This design was run with a modified .lib file in place of the original IHP SG13G2 PDK's. Gate delays, capacitances and power were changed (see the excerpt below), so these are not the results of the original IHP SG13G2. The PDK's .lef, .gds and wire RC files are unchanged.

===== src/rtl/pe_state_sequencer_pkg.sv =====
// Shared definitions for the weight-buffer controller PE state path:
// command encoding, sequencer states and the delay-chain depth.
package pe_state_sequencer_pkg;

`ifndef SD
`define SD
`endif

    typedef enum logic [7:0] {
        PE_VALID   = 8'h00,
        PE_CLEAR   = 8'h01,
        PE_LOAD_W  = 8'h02,
        PE_COMPUTE = 8'h04,
        PE_ACC_OUT = 8'h08
    } pe_state_e;

    typedef logic [2:0] seq_state_t;

    localparam seq_state_t ST_IDLE    = 3'd0;
    localparam seq_state_t ST_CLEAR   = 3'd1;
    localparam seq_state_t ST_LOAD    = 3'd2;
    localparam seq_state_t ST_COMPUTE = 3'd3;
    localparam seq_state_t ST_ACCOUT  = 3'd4;
    localparam seq_state_t ST_DRAIN   = 3'd5;

    localparam int PE_ROWS_DEFAULT = 3;

    // First work phase still owed by the tile; ACC_OUT when nothing is left.
    function automatic seq_state_t work_state(input logic load_pending, input logic comp_pending);
        if (load_pending) begin
            return ST_LOAD;
        end else if (comp_pending) begin
            return ST_COMPUTE;
        end else begin
            return ST_ACCOUT;
        end
    endfunction

endpackage


===== src/rtl/pe_state_sequencer_if.sv =====
// Handshake and command bundle between the tile controller and the PE state sequencer.
interface pe_state_sequencer_if
    import pe_state_sequencer_pkg::*;
#(
    parameter int LEN_W = 16
);
    logic             start;
    logic [LEN_W-1:0] cfg_load_len;
    logic [LEN_W-1:0] cfg_comp_len;
    logic             abort;
    logic             wb_valid;
    logic             wb_ready;
    logic             act_valid;
    logic             act_ready;
    pe_state_e        state_out;
    logic             busy;
    logic             done;

    modport master (
        output start, cfg_load_len, cfg_comp_len, abort, wb_valid, act_valid,
        input  wb_ready, act_ready, state_out, busy, done
    );

    modport slave (
        input  start, cfg_load_len, cfg_comp_len, abort, wb_valid, act_valid,
        output wb_ready, act_ready, state_out, busy, done
    );
endinterface


===== src/rtl/pe_state_sequencer_beat_counter.sv =====
// Up-counter of accepted words/beats; flags the final one (count == len-1)
// and returns to zero as that final beat is taken, so it never wraps.
module pe_state_sequencer_beat_counter #(
    parameter int LEN_W = 16
) (
    input  logic             clock,
    input  logic             reset,
    input  logic             clear,
    input  logic             enable,
    input  logic [LEN_W-1:0] len,
    output logic             last
);
    logic [LEN_W-1:0] count_r;

    assign last = (count_r == (len - LEN_W'(1)));

    // Beat count register.
    always_ff @(posedge clock or posedge reset) begin
        if (reset) begin
            count_r <= {LEN_W{1'b0}};
        end else if (clear || (enable && last)) begin
            count_r <= {LEN_W{1'b0}};
        end else if (enable) begin
            count_r <= count_r + LEN_W'(1);
        end else begin
            count_r <= count_r;
        end
    end
endmodule


===== src/rtl/pe_state_sequencer.sv =====
// PE_STATE command generator: paces clear/load/compute/acc-out against the
// weight buffer and activation feed, then drains the row delay chains.
module pe_state_sequencer
    import pe_state_sequencer_pkg::*;
#(
    parameter int LEN_W   = 16,
    parameter int PE_ROWS = PE_ROWS_DEFAULT
) (
    input logic                 clock,
    input logic                 reset,
    pe_state_sequencer_if.slave bus
);
    localparam int DRAIN_W = (PE_ROWS > 1) ? $clog2(PE_ROWS) : 1;
    localparam logic [DRAIN_W-1:0] DRAIN_LAST = DRAIN_W'(PE_ROWS - 1);

    seq_state_t       st_r;
    seq_state_t       st_s;
    pe_state_e        cmd_s;
    pe_state_e        state_out_r;
    logic             busy_s;
    logic             busy_r;
    logic             done_s;
    logic             done_r;
    logic [LEN_W-1:0] load_len_r;
    logic [LEN_W-1:0] comp_len_r;
    logic [DRAIN_W-1:0] drain_cnt_r;
    logic             idle_s;
    logic             accept_s;
    logic             comp_nz_s;
    logic             load_nz_s;
    logic             wb_ready_s;
    logic             act_ready_s;
    logic             wb_hs_s;
    logic             act_hs_s;
    logic             load_last_s;
    logic             comp_last_s;
    logic             drain_last_s;

    assign idle_s       = (st_r == ST_IDLE);
    assign accept_s     = idle_s && bus.start;
    assign load_nz_s    = (load_len_r != {LEN_W{1'b0}});
    assign comp_nz_s    = (comp_len_r != {LEN_W{1'b0}});
    // abort must never let a word or beat be consumed, so it gates ready directly
    assign wb_ready_s   = (st_r == ST_LOAD) && !bus.abort;
    assign act_ready_s  = (st_r == ST_COMPUTE) && !bus.abort;
    assign wb_hs_s      = wb_ready_s && bus.wb_valid;
    assign act_hs_s     = act_ready_s && bus.act_valid;
    assign drain_last_s = (drain_cnt_r == DRAIN_LAST);

    assign bus.wb_ready  = wb_ready_s;
    assign bus.act_ready = act_ready_s;
    assign bus.state_out = state_out_r;
    assign bus.busy      = busy_r;
    assign bus.done      = done_r;

    pe_state_sequencer_beat_counter #(.LEN_W(LEN_W)) u_load_cnt (
        .clock  (clock),
        .reset  (reset),
        .clear  (idle_s),
        .enable (wb_hs_s),
        .len    (load_len_r),
        .last   (load_last_s)
    );

    pe_state_sequencer_beat_counter #(.LEN_W(LEN_W)) u_comp_cnt (
        .clock  (clock),
        .reset  (reset),
        .clear  (idle_s),
        .enable (act_hs_s),
        .len    (comp_len_r),
        .last   (comp_last_s)
    );

    // Next state and the command issued for the following cycle.
    always_comb begin
        st_s   = st_r;
        cmd_s  = PE_VALID;
        busy_s = 1'b1;
        done_s = 1'b0;
        case (st_r)
            ST_IDLE: begin
                if (bus.start) begin
                    st_s  = ST_CLEAR;
                    cmd_s = PE_CLEAR;
                end else begin
                    busy_s = 1'b0;
                end
            end
            ST_CLEAR: begin
                st_s = work_state(load_nz_s, comp_nz_s);
            end
            ST_LOAD: begin
                if (bus.abort) begin
                    st_s  = ST_DRAIN;
                    cmd_s = PE_CLEAR;
                end else if (wb_hs_s) begin
                    cmd_s = PE_LOAD_W;
                    st_s  = load_last_s ? work_state(1'b0, comp_nz_s) : ST_LOAD;
                end else begin
                    st_s = ST_LOAD;
                end
            end
            ST_COMPUTE: begin
                if (bus.abort) begin
                    st_s  = ST_DRAIN;
                    cmd_s = PE_CLEAR;
                end else if (act_hs_s) begin
                    cmd_s = PE_COMPUTE;
                    st_s  = comp_last_s ? ST_ACCOUT : ST_COMPUTE;
                end else begin
                    st_s = ST_COMPUTE;
                end
            end
            ST_ACCOUT: begin
                st_s  = ST_DRAIN;
                cmd_s = bus.abort ? PE_CLEAR : PE_ACC_OUT;
            end
            ST_DRAIN: begin
                if (drain_last_s) begin
                    st_s   = ST_IDLE;
                    done_s = 1'b1;
                end else begin
                    st_s = ST_DRAIN;
                end
            end
            default: begin
                st_s   = ST_IDLE;
                busy_s = 1'b0;
            end
        endcase
    end

    // FSM and registered outputs.
    always_ff @(posedge clock or posedge reset) begin
        if (reset) begin
            st_r        <= ST_IDLE;
            state_out_r <= PE_VALID;
            busy_r      <= 1'b0;
            done_r      <= 1'b0;
        end else begin
            st_r        <= st_s;
            state_out_r <= cmd_s;
            busy_r      <= busy_s;
            done_r      <= done_s;
        end
    end

    // Tile lengths, captured only when a start is accepted.
    always_ff @(posedge clock or posedge reset) begin
        if (reset) begin
            load_len_r <= {LEN_W{1'b0}};
            comp_len_r <= {LEN_W{1'b0}};
        end else if (accept_s) begin
            load_len_r <= bus.cfg_load_len;
            comp_len_r <= bus.cfg_comp_len;
        end else begin
            load_len_r <= load_len_r;
            comp_len_r <= comp_len_r;
        end
    end

    // Drain cycle counter, idle at zero outside DRAIN.
    always_ff @(posedge clock or posedge reset) begin
        if (reset) begin
            drain_cnt_r <= {DRAIN_W{1'b0}};
        end else if ((st_r == ST_DRAIN) && !drain_last_s) begin
            drain_cnt_r <= drain_cnt_r + DRAIN_W'(1);
        end else begin
            drain_cnt_r <= {DRAIN_W{1'b0}};
        end
    end
endmodule


===== src/flat_wrapper.sv =====
// flat-port wrapper written by rule: the top's interface ports become plain ports
module pe_state_sequencer_flat import pe_state_sequencer_pkg::*;
#(
    parameter int LEN_W   = 16,
    parameter int PE_ROWS = PE_ROWS_DEFAULT
)
  (clock, reset, bus_start, bus_cfg_load_len, bus_cfg_comp_len, bus_abort, bus_wb_valid, bus_act_valid, bus_wb_ready, bus_act_ready, bus_state_out, bus_busy, bus_done);
  pe_state_sequencer_if #(.LEN_W(LEN_W)) bus_i ();
  input logic clock;
  input logic reset;
  input wire logic [$bits(bus_i.start)-1:0] bus_start;
  input wire logic [$bits(bus_i.cfg_load_len)-1:0] bus_cfg_load_len;
  input wire logic [$bits(bus_i.cfg_comp_len)-1:0] bus_cfg_comp_len;
  input wire logic [$bits(bus_i.abort)-1:0] bus_abort;
  input wire logic [$bits(bus_i.wb_valid)-1:0] bus_wb_valid;
  input wire logic [$bits(bus_i.act_valid)-1:0] bus_act_valid;
  output wire logic [$bits(bus_i.wb_ready)-1:0] bus_wb_ready;
  output wire logic [$bits(bus_i.act_ready)-1:0] bus_act_ready;
  output wire logic [$bits(bus_i.state_out)-1:0] bus_state_out;
  output wire logic [$bits(bus_i.busy)-1:0] bus_busy;
  output wire logic [$bits(bus_i.done)-1:0] bus_done;
  assign bus_i.start = bus_start;
  assign bus_i.cfg_load_len = bus_cfg_load_len;
  assign bus_i.cfg_comp_len = bus_cfg_comp_len;
  assign bus_i.abort = bus_abort;
  assign bus_i.wb_valid = bus_wb_valid;
  assign bus_i.act_valid = bus_act_valid;
  assign bus_wb_ready = bus_i.wb_ready;
  assign bus_act_ready = bus_i.act_ready;
  assign bus_state_out = bus_i.state_out;
  assign bus_busy = bus_i.busy;
  assign bus_done = bus_i.done;
  pe_state_sequencer #(.LEN_W(LEN_W), .PE_ROWS(PE_ROWS)) u_core (.clock(clock), .reset(reset), .bus(bus_i));
endmodule

===== config.mk =====
export PLATFORM = ihp-sg13g2
export DESIGN_NAME = pe_state_sequencer_flat
export DESIGN_NICKNAME = d
export VERILOG_FILES = /design/src/rtl/pe_state_sequencer_pkg.sv /design/src/rtl/pe_state_sequencer_if.sv /design/src/rtl/pe_state_sequencer_beat_counter.sv /design/src/rtl/pe_state_sequencer.sv /design/src/flat_wrapper.sv
export SDC_FILE = /design/constraint.sdc
export NUM_CORES = 1
export LEC_CHECK = 0
export BUFFER_PORTS_ARGS = -buffer_cell sg13g2_buf_2
export CELL_PAD_IN_SITES_DETAIL_PLACEMENT = 0
export CELL_PAD_IN_SITES_GLOBAL_PLACEMENT = 2
export CORE_UTILIZATION = 35
export CTS_CLUSTER_DIAMETER = 40
export DETAILED_ROUTE_END_ITERATION = 8
export GPL_TIMING_DRIVEN = 0
export LIB_FILES = /design/modified/sg13g2_stdcell_typ_1p20V_25C.lib
export MAX_ROUTING_LAYER = Metal4
export PLACE_DENSITY = 0.72
export SLEW_MARGIN = 20
export SYNTH_ARGS = -nofsm -noshare
export SYNTH_HDL_FRONTEND = slang
export SYNTH_SLANG_ARGS = --single-unit

===== constraint.sdc =====
create_clock -name clock -period 2.4 [get_ports clock]
set_input_delay 0.12 -clock clock [delete_from_list [all_inputs] [get_ports clock]]
set_output_delay 0.12 -clock clock [all_outputs]
set_load 0.05 [all_outputs]

===== ihp-sg13g2_excerpts/config.mk =====
# Excerpt of ihp-sg13g2/config.mk
# The design's config.mk overrides what is set with ?=.
export DONT_USE_CELLS += \
sg13g2_lgcp_1 \
sg13g2_sighold \
sg13g2_slgcp_1 \
sg13g2_dfrbp_2
export IO_PLACER_V ?= Metal2
export IO_PLACER_H ?= Metal3
export MIN_ROUTING_LAYER    ?= Metal2
export MAX_ROUTING_LAYER    ?= Metal5

===== ihp-sg13g2_excerpts/tech.lef =====
# Excerpt of ihp-sg13g2/lef/sg13g2_tech.lef
LAYER Metal2
  TYPE ROUTING ;
  DIRECTION VERTICAL ;
  PITCH 0.48 ;
  WIDTH 0.20 ;
END Metal2
LAYER Metal3
  TYPE ROUTING ;
  DIRECTION HORIZONTAL ;
  PITCH 0.42 ;
  WIDTH 0.20 ;
END Metal3
LAYER Metal4
  TYPE ROUTING ;
  DIRECTION VERTICAL ;
  PITCH 0.48 ;
  WIDTH 0.20 ;
END Metal4
LAYER Metal5
  TYPE ROUTING ;
  DIRECTION HORIZONTAL ;
  PITCH 0.42 ;
  WIDTH 0.20 ;
END Metal5
# Excerpt of ihp-sg13g2/lef/sg13g2_stdcell.lef
SITE CoreSite
  CLASS CORE ;
  SIZE 0.48 BY 3.78 ;
END CoreSite

===== ihp-sg13g2_excerpts/setRC.tcl =====
# Excerpt of ihp-sg13g2/setRC.tcl
# kohm/um and pF/um, for estimates until the routed wires are extracted.
set_layer_rc -layer Metal2 -resistance 2.53519E-03 -capacitance 1.69121E-04
set_layer_rc -layer Metal3 -resistance 1.54329E-03 -capacitance 1.82832E-04
set_layer_rc -layer Metal4 -resistance 6.31424E-04 -capacitance 1.66454E-04
set_layer_rc -layer Metal5 -resistance 6.84051E-04 -capacitance 8.57431E-05
set_wire_rc -signal -resistance 2.07259E-03 -capacitance 1.73072E-04
set_wire_rc -clock -resistance 2.48603E-03 -capacitance 1.44812E-04

===== ihp-sg13g2_excerpts/modified/cells.lib =====
/* Modified .lib (not the original IHP SG13G2 values) */
/* An excerpt, not the whole library; the values are the modified ones that the flow read. Cells:
   for some kinds of gate, the type with the most instances after synthesis (run 1). It also covers
   part of the worst setup path after synthesis (run 1). Delay tables are given for some arcs of
   that path, cut to the rows and columns near its slews and loads. The other tables are samples,
   cut to their first index points. Everything else is left out. */
/* /design/modified/sg13g2_stdcell_typ_1p20V_25C.lib (modified) */
library (sg13g2_stdcell_typ_1p20V_25C) {
  delay_model : table_lookup;
  capacitive_load_unit (1,pf);
  leakage_power_unit : "1pW";
  time_unit : "1ns";
  voltage_unit : "1V";
  nom_voltage : 1.2;
  power_lut_template (POWER_7x7ds1) {
    variable_1 : input_transition_time;
    variable_2 : total_output_net_capacitance;
  }
  lu_table_template (TIMING_DELAY_7x7ds1) {
    variable_1 : input_net_transition;
    variable_2 : total_output_net_capacitance;
  }
  power_lut_template (passive_POWER_7x1ds1) {
    variable_1 : input_transition_time;
  }
  cell (sg13g2_a21oi_1) {
    area : 9.072;
    cell_leakage_power : 91.5816;
    pin (Y) {
      direction : "output";
      function : "!((A1*A2)+B1)";
      timing () {
        related_pin : "A1";
        timing_sense : negative_unate;
        timing_type : combinational;
        cell_rise (TIMING_DELAY_7x7ds1) {
          index_1 ("0.0186, 0.0966");
          index_2 ("0.001, 0.0234, 0.039");
          values ( \
            "0.0295534, 0.112583, 0.169304", \
            "0.0457681, 0.133032, 0.19002" \
          );
        }
      }
    }
    pin (A1) {
      direction : "input";
      capacitance : 0.00325503;
    }
    pin (A2) {
      direction : "input";
      capacitance : 0.00329345;
    }
    pin (B1) {
      direction : "input";
      capacitance : 0.00310855;
    }
  }
  cell (sg13g2_and2_1) {
    area : 9.072;
    cell_leakage_power : 50.9157;
    pin (X) {
      direction : "output";
      function : "(A*B)";
    }
    pin (A) {
      direction : "input";
      capacitance : 0.00216118;
    }
    pin (B) {
      direction : "input";
      capacitance : 0.0021557;
    }
  }
  cell (sg13g2_and3_1) {
    area : 12.7008;
    pin (X) {
      direction : "output";
      function : "(A*B*C)";
      timing () {
        related_pin : "B";
        timing_sense : positive_unate;
        timing_type : combinational;
        cell_rise (TIMING_DELAY_7x7ds1) {
          index_1 ("0.0186, 0.0966, 0.174, 0.3294");
          index_2 ("0.001, 0.0234, 0.039");
          values ( \
            "0.103069, 0.181555, 0.227424", \
            "0.134972, 0.214208, 0.260115", \
            "0.158658, 0.239625, 0.285636", \
            "0.193988, 0.278192, 0.324098" \
          );
        }
      }
    }
    pin (A) {
      direction : "input";
      capacitance : 0.00215536;
    }
    pin (B) {
      direction : "input";
      capacitance : 0.00213725;
    }
    pin (C) {
      direction : "input";
      capacitance : 0.00214411;
    }
  }
  cell (sg13g2_buf_1) {
    area : 7.2576;
    cell_leakage_power : 46.3331;
    pin (X) {
      direction : "output";
      function : "A";
      timing () {
        related_pin : "A";
        timing_sense : positive_unate;
        timing_type : combinational;
        cell_fall (TIMING_DELAY_7x7ds1) {
          index_1 ("0.0186, 0.0966");
          index_2 ("0.001, 0.0234");
          values ( \
            "0.0474285, 0.0971019", \
            "0.0769332, 0.127922" \
          );
        }
      }
    }
    pin (A) {
      direction : "input";
      capacitance : 0.00178808;
    }
  }
  cell (sg13g2_dfrbpq_1) {
    area : 48.9888;
    cell_leakage_power : 199.101;
    pin (Q) {
      direction : "output";
      function : "IQ";
      timing () {
        related_pin : "CLK";
        timing_sense : non_unate;
        timing_type : rising_edge;
        cell_fall (TIMING_DELAY_7x7ds1) {
          index_1 ("0.0186, 0.0966");
          index_2 ("0.001, 0.0234");
          values ( \
            "0.154285, 0.209118", \
            "0.191894, 0.246853" \
          );
        }
      }
    }
    pin (CLK) {
      direction : "input";
      capacitance : 0.00224344;
      internal_power () {
        rise_power (passive_POWER_7x1ds1) {
          index_1 ("0.0186, 0.0966");
          values ( \
            "0.00684902, 0.00660951" \
          );
        }
      }
    }
    pin (D) {
      direction : "input";
      capacitance : 0.00114989;
    }
    pin (RESET_B) {
      direction : "input";
      capacitance : 0.00412019;
    }
    ff (IQ,IQN) {
      clear : "RESET_B'";
      clocked_on : "CLK";
      next_state : "D";
    }
  }
  cell (sg13g2_inv_1) {
    area : 5.4432;
    cell_leakage_power : 25.8313;
    pin (Y) {
      direction : "output";
      function : "!(A)";
      timing () {
        related_pin : "A";
        timing_sense : negative_unate;
        timing_type : combinational;
        cell_rise (TIMING_DELAY_7x7ds1) {
          index_1 ("0.0186, 0.0966, 0.174");
          index_2 ("0.001, 0.0234");
          values ( \
            "0.0143953, 0.0594278", \
            "0.0278834, 0.0891653", \
            "0.0346215, 0.112721" \
          );
        }
      }
    }
    pin (A) {
      direction : "input";
      capacitance : 0.00286745;
    }
  }
  cell (sg13g2_mux2_1) {
    area : 18.144;
    cell_leakage_power : 135.486;
    pin (X) {
      direction : "output";
      function : "(!S*A0)+(S*A1)";
      timing () {
        related_pin : "A0";
        timing_sense : positive_unate;
        timing_type : combinational;
        cell_rise (TIMING_DELAY_7x7ds1) {
          index_1 ("0.0186, 0.0966");
          index_2 ("0.001, 0.0234, 0.039");
          values ( \
            "0.0567666, 0.107509, 0.139404", \
            "0.0822841, 0.133266, 0.16523" \
          );
        }
      }
      internal_power () {
        related_pin : "S";
        rise_power (POWER_7x7ds1) {
          index_1 ("0.0186, 0.0966");
          index_2 ("0.001, 0.0234");
          values ( \
            "0.00535529, 0.00557985", \
            "0.0053014, 0.00551457" \
          );
        }
      }
    }
    pin (A0) {
      direction : "input";
      capacitance : 0.00222444;
    }
    pin (A1) {
      direction : "input";
      capacitance : 0.00230769;
    }
    pin (S) {
      direction : "input";
      capacitance : 0.00404025;
    }
  }
  cell (sg13g2_nand2_1) {
    area : 7.2576;
    cell_leakage_power : 66.6214;
    pin (Y) {
      direction : "output";
      function : "!(A*B)";
    }
    pin (A) {
      direction : "input";
      capacitance : 0.00219331;
    }
    pin (B) {
      direction : "input";
      capacitance : 0.00226337;
    }
  }
  cell (sg13g2_nand4_1) {
    area : 10.8864;
    pin (Y) {
      direction : "output";
      function : "!(A*B*C*D)";
      timing () {
        related_pin : "D";
        timing_sense : negative_unate;
        timing_type : combinational;
        cell_fall (TIMING_DELAY_7x7ds1) {
          index_1 ("0.0186, 0.0966, 0.174");
          index_2 ("0.001, 0.0234, 0.039");
          values ( \
            "0.053092, 0.16697, 0.245401", \
            "0.0696282, 0.18559, 0.264253", \
            "0.08096, 0.200599, 0.279606" \
          );
        }
      }
    }
    pin (A) {
      direction : "input";
      capacitance : 0.00218198;
    }
    pin (B) {
      direction : "input";
      capacitance : 0.00228786;
    }
    pin (C) {
      direction : "input";
      capacitance : 0.00230209;
    }
    pin (D) {
      direction : "input";
      capacitance : 0.0022795;
    }
  }
  cell (sg13g2_nor2_1) {
    area : 7.2576;
    cell_leakage_power : 43.9495;
    pin (Y) {
      direction : "output";
      function : "!(A+B)";
      timing () {
        related_pin : "A";
        timing_sense : negative_unate;
        timing_type : combinational;
        cell_fall (TIMING_DELAY_7x7ds1) {
          index_1 ("0.0186, 0.0966, 0.174");
          index_2 ("0.001, 0.0234");
          values ( \
            "0.0178544, 0.0544282", \
            "0.0365201, 0.0875054", \
            "0.0472242, 0.112638" \
          );
        }
      }
    }
    pin (A) {
      direction : "input";
      capacitance : 0.00234132;
    }
    pin (B) {
      direction : "input";
      capacitance : 0.00224768;
    }
  }
  cell (sg13g2_o21ai_1) {
    area : 9.072;
    cell_leakage_power : 77.2504;
    pin (Y) {
      direction : "output";
      function : "!((A1+A2)*B1)";
      timing () {
        related_pin : "A2";
        timing_sense : negative_unate;
        timing_type : combinational;
        cell_rise (TIMING_DELAY_7x7ds1) {
          index_1 ("0.0186, 0.0966");
          index_2 ("0.001, 0.0234, 0.039");
          values ( \
            "0.0602383, 0.222855, 0.333448", \
            "0.0905343, 0.259552, 0.370507" \
          );
        }
      }
    }
    pin (A1) {
      direction : "input";
      capacitance : 0.00256238;
    }
    pin (A2) {
      direction : "input";
      capacitance : 0.00253886;
    }
    pin (B1) {
      direction : "input";
      capacitance : 0.00243932;
    }
  }
  cell (sg13g2_or2_1) {
    area : 9.072;
    cell_leakage_power : 73.5328;
    pin (X) {
      direction : "output";
      function : "(A+B)";
    }
    pin (A) {
      direction : "input";
      capacitance : 0.00204906;
    }
    pin (B) {
      direction : "input";
      capacitance : 0.00190661;
    }
  }
  cell (sg13g2_or4_1) {
    area : 14.5152;
    pin (X) {
      direction : "output";
      function : "(A+B+C+D)";
      timing () {
        related_pin : "A";
        timing_sense : positive_unate;
        timing_type : combinational;
        cell_fall (TIMING_DELAY_7x7ds1) {
          index_1 ("0.0186, 0.0966");
          index_2 ("0.001, 0.0234, 0.039");
          values ( \
            "0.111795, 0.163975, 0.188613", \
            "0.127506, 0.179674, 0.204743" \
          );
        }
      }
    }
    pin (A) {
      direction : "input";
      capacitance : 0.00214792;
    }
    pin (B) {
      direction : "input";
      capacitance : 0.00207263;
    }
    pin (C) {
      direction : "input";
      capacitance : 0.00204544;
    }
    pin (D) {
      direction : "input";
      capacitance : 0.0019773;
    }
  }
  cell (sg13g2_tielo) {
    area : 7.2576;
    cell_leakage_power : 34.7088;
    pin (L_LO) {
      direction : "output";
      function : "0";
    }
  }
  cell (sg13g2_xnor2_1) {
    area : 14.5152;
    cell_leakage_power : 77.9068;
    pin (Y) {
      direction : "output";
      function : "!(A^B)";
      timing () {
        related_pin : "B";
        timing_sense : non_unate;
        timing_type : combinational;
        cell_fall (TIMING_DELAY_7x7ds1) {
          index_1 ("0.0186, 0.0966");
          index_2 ("0.001, 0.0234");
          values ( \
            "0.0375474, 0.123342", \
            "0.0607775, 0.15621" \
          );
        }
      }
      internal_power () {
        related_pin : "B";
        rise_power (POWER_7x7ds1) {
          index_1 ("0.0186, 0.0966");
          index_2 ("0.001, 0.0234, 0.039");
          values ( \
            "0.00517053, 0.00514904, 0.00503173", \
            "0.00495136, 0.00505383, 0.00502893" \
          );
        }
      }
    }
    pin (A) {
      direction : "input";
      capacitance : 0.00545314;
    }
    pin (B) {
      direction : "input";
      capacitance : 0.00493566;
    }
  }
}

The following results are with the modified .lib, not the original.
Cells and area after synthesis (run 1), for the excerpt's cell types
{ "synth_cell_usage": {"columns": ["cell", "count", "area_um2"], "rows": [
  ["dfrbpq_1", 75, 3674.2],
  ["nor2_1", 48, 348.4],
  ["mux2_1", 39, 707.6],
  ["xnor2_1", 35, 508.0],
  ["buf_1", 25, 181.4],
  ["nand2_1", 24, 174.2],
  ["inv_1", 21, 114.3],
  ["nand4_1", 13, 141.5],
  ["o21ai_1", 12, 108.9],
  ["a21oi_1", 10, 90.7],
  ["and2_1", 7, 63.5],
  ["or2_1", 6, 54.4],
  ["and3_1", 4, 50.8],
  ["or4_1", 2, 29.0],
  ["tielo", 1, 7.3],
  ["types not in the excerpt (19)", 139, 1630.9],
  ["all cells", 461, 7885.1]
]} }

Cell delays on the worst setup path before layout (run 1)
Ideal clock, no wire load.
{ "synth_path_start": {"kind": "reg2reg", "launch_clock_arrival_ns": 0.0000} }
{ "synth_path_arcs": {"columns": ["cell", "pins", "edges", "in_slew_ns", "fanout", "output_load_pF", "arc_delay_ns", "t_out_ns"], "rows": [
  ["dfrbpq_1", "CLK->Q", "rise->fall", 0.0000, 1, 0.0020, 0.1478, 0.1478],
  ["buf_2", "A->X", "fall->fall", 0.0175, 6, 0.0141, 0.0703, 0.2181],
  ["or4_1", "A->X", "fall->fall", 0.0312, 1, 0.0018, 0.1161, 0.3343],
  ["buf_1", "A->X", "fall->fall", 0.0229, 4, 0.0094, 0.0678, 0.4020],
  ["o21ai_1", "A1->Y", "fall->rise", 0.0351, 1, 0.0050, 0.1038, 0.5058],
  ["xnor2_1", "B->Y", "rise->fall", 0.0890, 1, 0.0024, 0.0644, 0.5702],
  ["o21ai_1", "A2->Y", "fall->rise", 0.0346, 3, 0.0067, 0.1081, 0.6783],
  ["and3_1", "B->X", "rise->rise", 0.1069, 1, 0.0024, 0.1430, 0.8212],
  ["nand4_1", "D->Y", "rise->fall", 0.0323, 2, 0.0044, 0.0733, 0.8945],
  ["nand2b_1", "B->Y", "fall->rise", 0.0587, 1, 0.0021, 0.0277, 0.9222],
  ["buf_2", "A->X", "rise->rise", 0.0202, 6, 0.0137, 0.0686, 0.9908],
  ["buf_2", "A->X", "rise->rise", 0.0357, 10, 0.0232, 0.0885, 1.0794],
  ["nor2_1", "A->Y", "rise->fall", 0.0527, 1, 0.0012, 0.0263, 1.1057]
]} }
{ "synth_capture": {"arrival_time_ns": 1.1057, "t_required_ns": 2.2839, "slack_ns": 1.1782} }

The following results are with the modified .lib, not the original.
==> run summary, run 1 <==
Fill cells - 1,357
pin count of the biggest net entering global routing - 17
uppermost layer routed - Metal4
#FFs+latches synth - 75
global-route wire length before repair - 22,500 µm
commonest non-fill, non-tap cell in the layout - dfrbpq_1
Clock Latency Late Sink - 0.23 ns
P_int - 0.00231 W
most area-hungry cell type in the Yosys netlist - dfrbpq_1
WL Metal3 - 6620 µm
max-fanout violation count - 1
worst slew pin tran - 0.275 ns
Setup CP Type - reg -> reg
nets - 586
Max IR drop VDD - 0.00290 V
area grow syn2layout - 17.3%
Clock Skew - 0.00311 ns
Finish-stage setup viols - 0
layout cell share with drive strength beyond 1 - 15.2%
wire length on Metal4 - 99 µm
Final period util - 72.6%
Post CTS Setup Buffer Count - 0
via count - 3,227
total track usage - 8.10%
clock sink count - 75
total grt overflow - 0
WL/cell - 25.6 µm
final hold violations - 0
Antenna diodes - 0
WP data required - 2.51 ns
root buffer cell - buf_8
Yosys cell types - 34
Die Ht - 185 µm
hold_buf cts - 0
die area - 0.0343 mm²
worst hold path class - in -> reg
slowest CP cell - nor4_1
cell family with most CP delay - simple AND/OR/NAND/NOR gates
Seq pwr share - 44.1%
mux cell area share after synthesis - 8.97%
largest family of logic cells by synthesized area - simple AND/OR/NAND/NOR gates
cell leakage power - 496 nW
initial antenna violation count - 0
vias in the first global route - 3,510
element type at the critical path end - flip-flop
area of the multi-input gates - 0.00373 mm²
DR DRC count - 0
I/O Buffers - 44
post-route cell area - 0.00925 mm²
outcome - finished, violations left
initial DRC count - 111
Synth area leaders - dfrbpq_1 47%, mux2_1 9.0%, xnor2_1 6.4%
Post-Syn Instances - 461
top cell type's share of synthesized area - 46.6%
Startpoint Class - flip-flop
Avg Vias per Cell - 5.86
max-slew violations - 0
fin crit period - 1.74 ns
power per cell area - 368 mW/mm²
Clock transition at path regs - 0.02 ns
Reg area - 0.00367 mm²
CP Buf/Inv Count - 4
Metal2 wire length - 7410 µm
CTS tree - built
Pre-Repair DR Iteration Count - 4
yosys warns - 1
RSZ-0062 raised after global routing - false
CP Cell Sequence - buf_2 > nor4_2 > nand4_1 > xnor2_1 > and4_1 > nand4_1 > nor4_1 > or2_1 > buf_8 > buf_8 > buf_1 > nor2_1
Post-Syn Area - 0.00789 mm²
area post-placement - 0.00846 mm²
crit-path max cell delay - 0.23 ns
Post-Route WL - 14,100 µm
CTS buffer count - 17
crit path DAT - 1.86 ns
post-route ant nets - 0
Post-Syn Area per Cell - 17.1 µm²
combinational power share - 29.3%
num tapcells - 0
Max-Slew Margin vs Limit - 89.0%
Max FO, Critical Path - 8
gpl congestion - 0.631
Rows - 39
boundary pin count - 50
clk buf depth - 2
Sw Pwr - 0.00109 W
most frequent cells in the layout - 75 x dfrbpq_1, 55 x buf_2, 48 x nor2_1
clock share of power - 26.6%
total negative slack - 0 ns
DIE WIDTH - 185 µm
failing checks - fanout limit
Fmax - 574 MHz
register area share after synthesis - 46.6%
post-synthesis simple-gate area fraction - 23.0%
maxcap violations - 0
post_cts resized - 0
Sw Share - 32.1%
Starting Density - 35.7%
compound-cell area share of the yosys netlist - 4.51%
HPWL Detailed - 11,100 µm
H-tree Lvls - 4
XOR/XNOR Fraction of Synth Area - 10.9%
core footprint - 0.0221 mm²
==> metal layers <==
metal | vias to the layer above | track usage (%)
Metal1 | 1785 | -
Metal2 | 1432 | 13.8
Metal3 | 10 | 10.0
Metal4 | 0 | 0
Metal5 | - | -
==> worst reg2reg max path: stages, from the launching register on <==
cell and delay [ns]:
dfrbpq_1 0.16, buf_2 0.08, nor4_2 0.21, nand4_1 0.14, xnor2_1 0.10, and4_1 0.18
nand4_1 0.09, nor4_1 0.23, or2_1 0.09, buf_8 0.07, buf_8 0.06, buf_1 0.16
nor2_1 0.05
==> stage by stage <==
step | power, W | setup WS (ns) | util [%] | std cells | hold slack, ns
detailed placement | 0.00251 | 0.620 | 38.3 | 529 | 0.232
global route | 0.00366 | 0.437 | 41.9 | 551 | 0.0167
global placement | 0.00247 | 0.817 | 37.6 | 508 | 0.229
floorplan | 0.00221 | 1.18 | - | 464 | 0.206
CTS | 0.00344 | 0.610 | 41.9 | 551 | 0.0205
finish | 0.00340 | 0.658 | 41.9 | 551 | 0.0417
==> layout make-up <==
cell class                 instances  area share [%]
tie                                4           0.314
buffer                            37            3.88
timing repair buffer              65            5.96
sequential                        75            39.7
inverter                          21            1.24
multi-input combinational        327            40.3
clock buffer                      22            8.59
==> registers in the layout, indices dropped and copies added (netlist names) <==
name / cells
u_core.comp_len_r: 16
u_core.bus.done: 1
u_core.bus.state_out: 4
u_core.st_r: 3
u_core.bus.busy: 1
u_core.load_len_r: 16
u_core.u_comp_cnt.count_r: 16
u_core.drain_cnt_r: 2
u_core.u_load_cnt.count_r: 16
==> power by group through the flow <==
stage | Clock, W | Combinational (W) | Sequential [W]
after global routing | 0.000982 | 0.00114 | 0.00154
after global placement | 0 | 0.000960 | 0.00151
after detailed placement | 0 | 0.00100 | 0.00151
final | 0.000905 | 0.000996 | 0.00150
after CTS | 0.000929 | 0.00101 | 0.00150
after floorplan | 0 | 0.000726 | 0.00149
==> cell usage after synthesis <==
master     n
nor4_2     3
dfrbpq_1  75
and2_1     7
nand4_1   13
o21ai_1   12
nand3_1   15
and4_1     3
or3_1      4
xor2_1    24
buf_4      2
nand2b_2   1
nor3_1    19
tielo      1
xnor2_1   35
nand3b_1   8
buf_8      4
nor4_1    11
nand2_1   24
buf_2      6
and3_1     4
a22oi_1    7
or4_1      2
nor2b_1   13
nand2b_1  11
nor3_2     1
nor2_2     1
or2_1      6
nor2_1    48
a21o_1     4
mux2_1    39
a221oi_1   2
inv_1     21
buf_1     25
a21oi_1   10
==> worst paths after layout <==
kind	start	to	slack, ns	depth (start not counted)
worst max-delay path	u_core.comp_len_r[1]$_DFFE_PP0P_	u_core.u_comp_cnt.count_r[14]$_DFFE_PP0P_	0.66	12
worst min-delay path	bus_cfg_comp_len[6]	u_core.comp_len_r[6]$_DFFE_PP0P_	0.04	2
worst max register to register	u_core.comp_len_r[1]$_DFFE_PP0P_	u_core.u_comp_cnt.count_r[14]$_DFFE_PP0P_	0.66	12
worst min register to register	u_core.drain_cnt_r[0]$_DFF_PP0_	u_core.drain_cnt_r[0]$_DFF_PP0_	0.24	1
max in group asynchronous	reset	u_core.u_comp_cnt.count_r[13]$_DFFE_PP0P_	1.77	5
min in group asynchronous	reset	u_core.u_load_cnt.count_r[15]$_DFFE_PP0P_	0.30	4
==> cells by family (layout without fill, tap and decap cells) <==
logic type,Yosys count,after routing
AOI/OAI and AO/OA,35,35
muxes,39,39
xor gates and xnor gates,59,59
buffers and inverters,58,145
DFF,75,75
other,1,4
and+or+nand+nor,194,194
Note: power is estimated with default switching activity, not from simulation.
==> run 2: changes to the inputs <==
==> constraint.sdc (replaced) <==
create_clock -name clock -period 1.8 [get_ports clock]
set_input_delay 0.09 -clock clock [delete_from_list [all_inputs] [get_ports clock]]
set_output_delay 0.09 -clock clock [all_outputs]
set_load 0.05 [all_outputs]
The following results are with the modified .lib, not the original.
==> run 2 against run 1 <==
Against the previous run: the run still ends with fanout limit unresolved; via count up 3.5%; non-clock buffer count increased by 27; first-iteration DRC count up 0.90%; cell count is 4.9% higher; design area up 4.9%; sequential cell count is the same.
==> run summary, run 2 (synthesized netlist as in run 1, its figures left out) <==
failing checks - fanout limit
Fmax - 648 MHz
worst slew pin tran - 0.239 ns
CP Buf/Inv Count - 5
WP data required - 1.91 ns
via count - 3,340
Clock Skew - 0.00306 ns
most used cell, CP - buf_2
Post-Route WL - 14,300 µm
r2r endpoint - u_core.u_load_cnt.count_r[10]$_DFFE_PP0P_
outcome - finished, violations left
Max IR drop VDD - 0.00386 V
worst hold endpoint - u_core.load_len_r[12]$_DFFE_PP0P_
total track usage - 8.15%
Max-Slew Margin vs Limit - 90.5%
CP Cell Sequence - buf_2 > or4_1 > buf_1 > o21ai_1 > xnor2_1 > o21ai_1 > and3_1 > nand4_1 > nand2b_1 > buf_2 > buf_2 > buf_1 > nor2_1
RSZ-0062 raised after global routing - false
commonest non-fill, non-tap cell in the layout - dfrbpq_1
clock sink count - 75
reg2reg setup slack - 0.26 ns
layout cell share with drive strength beyond 1 - 15.1%
DIE WIDTH - 185 µm
most frequent cells in the layout - 75 x dfrbpq_1, 56 x buf_2, 48 x nor2_1
Avg Vias per Cell - 5.78
H-tree Lvls - 4
I/O Buffers - 44
DR DRC count - 0
Tot Pwr - 0.00456 W
Pre-Repair DR Iteration Count - 4
Finish-stage setup viols - 0
crit path DAT - 1.66 ns
nets - 613
DP Worst Slack - 0.0202 ns
core footprint - 0.0221 mm²
clk buf depth - 2
wire length on Metal4 - 141 µm
hold path startpoint - bus_cfg_load_len[12]
crit-path max cell delay - 0.16 ns
cell family with most CP delay - buffers and inverters
max-slew violations - 0
R2R cell count - 13
Die Ht - 185 µm
Max FO, Critical Path - 8
gpl congestion - 0.631
Starting Density - 35.7%
slowest CP cell - dfrbpq_1
Clock Latency Late Sink - 0.23 ns
Rows - 39
total negative slack - 0 ns
CTS tree - built
Startpoint Class - flip-flop
post-route ant nets - 0
Antenna diodes - 0
final hold violations - 0
max-fanout violation count - 1
Setup WS post-layout - 0.256 ns
initial DRC count - 112
global-route wire length before repair - 22,700 µm
Metal2 wire length - 7490 µm
boundary pin count - 50
fin crit period - 1.54 ns
r2r startpoint - u_core.load_len_r[0]$_DFFE_PP0P_
initial antenna violation count - 0
Final period util - 85.8%
crit path from - u_core.load_len_r[0]$_DFFE_PP0P_
worst hold path class - in -> reg
total grt overflow - 0
CTS buffer count - 17
power per cell area - 470 mW/mm²
root buffer cell - buf_8
WHS Path Cells - 2
num tapcells - 0
HPWL Detailed - 11,100 µm
Setup CP Type - reg -> reg
element type at the critical path end - flip-flop
pin count of the biggest net entering global routing - 17
Clock transition at path regs - 0.02 ns
area grow syn2layout - 23.1%
WL/cell - 24.7 µm
maxcap violations - 0
cell leakage power - 483 nW
vias in the first global route - 3,573
die area - 0.0343 mm²
WL Metal3 - 6660 µm
run 2: area by class of cell:
cell class | count | area, µm²
fillers | 1324 | 12400
multi-input cells | 327 | 3750
clock buffers | 22 | 795
plain buffers | 37 | 359
flip-flops and latches | 75 | 3670
repair buffers | 92 | 985
tie cells | 4 | 29.0
inverters | 21 | 114
run 2: worst max path at each step:
| stage | to | slack, ns | cells past startpoint |
|---|---|---|---|
| after floorplan | u_core.u_load_cnt.count_r[10]$_DFFE_PP0P_ | 0.58 | 12 |
| after global routing | u_core.u_comp_cnt.count_r[14]$_DFFE_PP0P_ | 0.05 | 12 |
| after detailed placement | u_core.u_comp_cnt.count_r[7]$_DFFE_PP0P_ | 0.02 | 12 |
| after global placement | u_core.u_comp_cnt.count_r[7]$_DFFE_PP0P_ | 0.22 | 11 |
| final | u_core.u_load_cnt.count_r[10]$_DFFE_PP0P_ | 0.26 | 13 |
| after CTS | u_core.u_comp_cnt.count_r[14]$_DFFE_PP0P_ | 0.01 | 12 |
run 2: through the flow:
step           std cells  instance area, µm²  hold WS (ns)  utilization [%]
2_1_floorplan        464                7910         0.176                -
3_3_place_gp         508                8310         0.229             37.6
3_5_place_dp         529                8460         0.232             38.3
4_1_cts              564                9470      0.000418             42.9
5_1_grt              578                9710      0.000491             44.0
6_report             578                9710        0.0148             44.0
run 2: worst reg2reg max path, stage by stage, from the launching register on:
cell      delay, ns
dfrbpq_1       0.16
buf_2          0.08
or4_1          0.12
buf_1          0.08
o21ai_1        0.12
xnor2_1        0.07
o21ai_1        0.15
and3_1         0.16
nand4_1        0.09
nand2b_1       0.04
buf_2          0.09
buf_2          0.09
buf_1          0.15
nor2_1         0.05
run 2: per-layer routing:
| layer | vias to the layer above | share of wire, % | GRT usage (%) |
|---|---|---|---|
| Metal1 | 1840 | - | - |
| Metal2 | 1475 | 52 | 13.8 |
| Metal3 | 25 | 47 | 10.1 |
| Metal4 | 0 | 0.99 | 0 |
| Metal5 | - | 0 | - |
run 2: what timing repair did:
action / in CTS / in global routing
setup endpoints to repair: 0 / 8
resized for setup: 0 / 3
setup buffers: 0 / 1
hold endpoints to repair: 13 / 13
hold buffers: 13 / 13
run 2: where the power goes:
part / internal (W) / switching, W / total [W]
Sequential: 0.00178 / 0.000213 / 0.00200
Combinational: 0.000587 / 0.000771 / 0.00136
Clock: 0.000726 / 0.000478 / 0.00120
Total: 0.00310 / 0.00146 / 0.00456
==> run 3: changes to the inputs <==
--- a/config.mk
+++ b/config.mk
@@ -8,13 +8,13 @@
 export BUFFER_PORTS_ARGS = -buffer_cell sg13g2_buf_2
 export CELL_PAD_IN_SITES_DETAIL_PLACEMENT = 0
 export CELL_PAD_IN_SITES_GLOBAL_PLACEMENT = 2
-export CORE_UTILIZATION = 35
+export CORE_UTILIZATION = 40
 export CTS_CLUSTER_DIAMETER = 40
 export DETAILED_ROUTE_END_ITERATION = 8
 export GPL_TIMING_DRIVEN = 0
 export LIB_FILES = /design/modified/sg13g2_stdcell_typ_1p20V_25C.lib
 export MAX_ROUTING_LAYER = Metal4
-export PLACE_DENSITY = 0.72
+export PLACE_DENSITY = 0.81
 export SLEW_MARGIN = 20
 export SYNTH_ARGS = -nofsm -noshare
 export SYNTH_HDL_FRONTEND = slang
The following results are with the modified .lib, not the original.
==> run 3 against run 2 <==
Against the previous run: setup slack got worse by 0.057 ns; hold slack got worse by 0.0014 ns; sequential cell count did not move; largest cell class unchanged; cell count fell by 0.69%; design area fell by 0.49%; core utilization rose by 6.9 points; the flow still finishes with violations (fanout limit); critical path type unchanged; power fell by 0.13%; fmax fell by 3.6%; wire length fell by 2.4%; critical endpoint is now u_core.u_comp_cnt.count_r[1]$_DFFE_PP0P_; clock power barely moved.
==> run summary, run 3 (synthesized netlist as in run 1, its figures left out) <==
outcome - finished, violations left
failing checks - fanout limit
hold path startpoint - bus_act_valid
RSZ-0062 raised after global routing - false
DP Cell Count - 527
Fmax - 624 MHz
CTS tree - built
Pre-Repair DR Iteration Count - 4
Startpoint Class - flip-flop
commonest non-fill, non-tap cell in the layout - dfrbpq_1
crit path from - u_core.comp_len_r[1]$_DFFE_PP0P_
slowest CP cell - nor4_2
Post CTS Setup Buffer Count - 0
Max IR drop VDD - 0.00637 V
fin crit period - 1.60 ns
total negative slack - 0 ns
Tot Pwr - 0.00455 W
most frequent cells in the layout - 75 x dfrbpq_1, 55 x buf_2, 48 x nor2_1
Die Ht - 175 µm
element type at the critical path end - flip-flop
crit path DAT - 1.72 ns
cell leakage power - 370 nW
Max-Slew Margin vs Limit - 90.2%
clock sink count - 75
DIE WIDTH - 175 µm
tightest hold margin - 0.0133 ns
Max FO, Critical Path - 8
initial antenna violation count - 0
HPWL Detailed - 10,800 µm
power per cell area - 471 mW/mm²
H-tree Lvls - 4
vias in the first global route - 3,630
root buffer cell - buf_8
WL/cell - 24.3 µm
total track usage - 8.98%
num tapcells - 0
Clock Latency Late Sink - 0.24 ns
CP Buf/Inv Count - 4
Post-Route WL - 13,900 µm
layout cell share with drive strength beyond 1 - 14.8%
pin count of the biggest net entering global routing - 17
die area - 0.0308 mm²
area grow syn2layout - 22.5%
CTS buffer count - 17
final hold violations - 0
crit-path max cell delay - 0.19 ns
Non-Filler Instances - 574
core footprint - 0.0190 mm²
Antenna diodes - 0
Fill cells - 1,074
I/O Buffers - 44
max-slew violations - 0
Rows - 36
Final period util - 89.0%
maxcap violations - 0
via count - 3,367
CP Cell Sequence - buf_2 > nor4_2 > nand4_1 > xnor2_1 > and4_1 > nand4_1 > nor4_2 > or2_1 > buf_8 > buf_8 > buf_1 > nor2_1
total grt overflow - 0
worst hold path class - in -> reg
worst slew pin tran - 0.246 ns
global-route wire length before repair - 22,600 µm
clk buf depth - 2
WP data required - 1.92 ns
r2r startpoint - u_core.comp_len_r[1]$_DFFE_PP0P_
Starting Density - 41.5%
boundary pin count - 50
Avg Vias per Cell - 5.87
post-route ant nets - 0
nets - 609
Finish-stage setup viols - 0
DR DRC count - 0
Clock transition at path regs - 0.02 ns
Setup CP Type - reg -> reg
max-fanout violation count - 1
Clock Skew - 0.00784 ns
cell family with most CP delay - simple AND/OR/NAND/NOR gates
initial DRC count - 153
gpl congestion - 0.630
[run 3: final cells by class]
| class | instances | area, µm² | share of cell area, % |
|---|---|---|---|
| Multi-Input combinational cell | 327 | 3740 | 38.7 |
| Sequential cell | 75 | 3670 | 38.0 |
| Timing Repair Buffer | 88 | 945 | 9.79 |
| Clock buffer | 22 | 795 | 8.23 |
| Buffer | 37 | 359 | 3.72 |
| Inverter | 21 | 114 | 1.18 |
| Tie cell | 4 | 29.0 | 0.301 |
[run 3: where the power goes]
group          total [W]  internal (W)  switching [W]
Sequential       0.00200       0.00178       0.000212
Clock            0.00121      0.000726       0.000483
Combinational    0.00135      0.000582       0.000764
[run 3: worst min-delay path, cell delays in order]
cell    delay (ns)
buf_2         0.05
inv_1         0.02
nor3_2        0.04
[run 3: final timing paths]
check | slack (ns) | to | cells past startpoint
min in group asynchronous | 0.24 | u_core.u_load_cnt.count_r[15]$_DFFE_PP0P_ | 3
worst max-delay path | 0.20 | u_core.u_comp_cnt.count_r[1]$_DFFE_PP0P_ | 12
worst max register to register | 0.20 | u_core.u_comp_cnt.count_r[1]$_DFFE_PP0P_ | 12
worst min-delay path | 0.01 | u_core.bus.state_out[2]$_DFF_PP0_ | 3
worst min register to register | 0.23 | u_core.drain_cnt_r[0]$_DFF_PP0_ | 1
max in group asynchronous | 1.05 | u_core.comp_len_r[1]$_DFFE_PP0P_ | 5
[run 3: through the flow]
stage	cell area [µm²]	worst slack [ns]	utilization, %
floorplan	7910	0.578	-
global placement	8310	0.268	43.7
detailed placement	8440	0.106	44.4
CTS	9430	0.0960	49.6
global route	9660	0.0148	50.8
finish	9660	0.198	50.8
[run 3: metal layers]
layer	global-route usage, %	vias to the layer above	routed length [µm]
Metal1	-	1831	-
Metal2	15.8	1502	7450
Metal3	10.7	34	6340
Metal4	0	0	150
Metal5	-	-	0
[run 3: timing repair]
action / CTS / global route
hold endpoints to repair: 12 / 13
setup endpoints to repair: 0 / 8
hold buffers: 12 / 13
gates resized for setup: 0 / 1
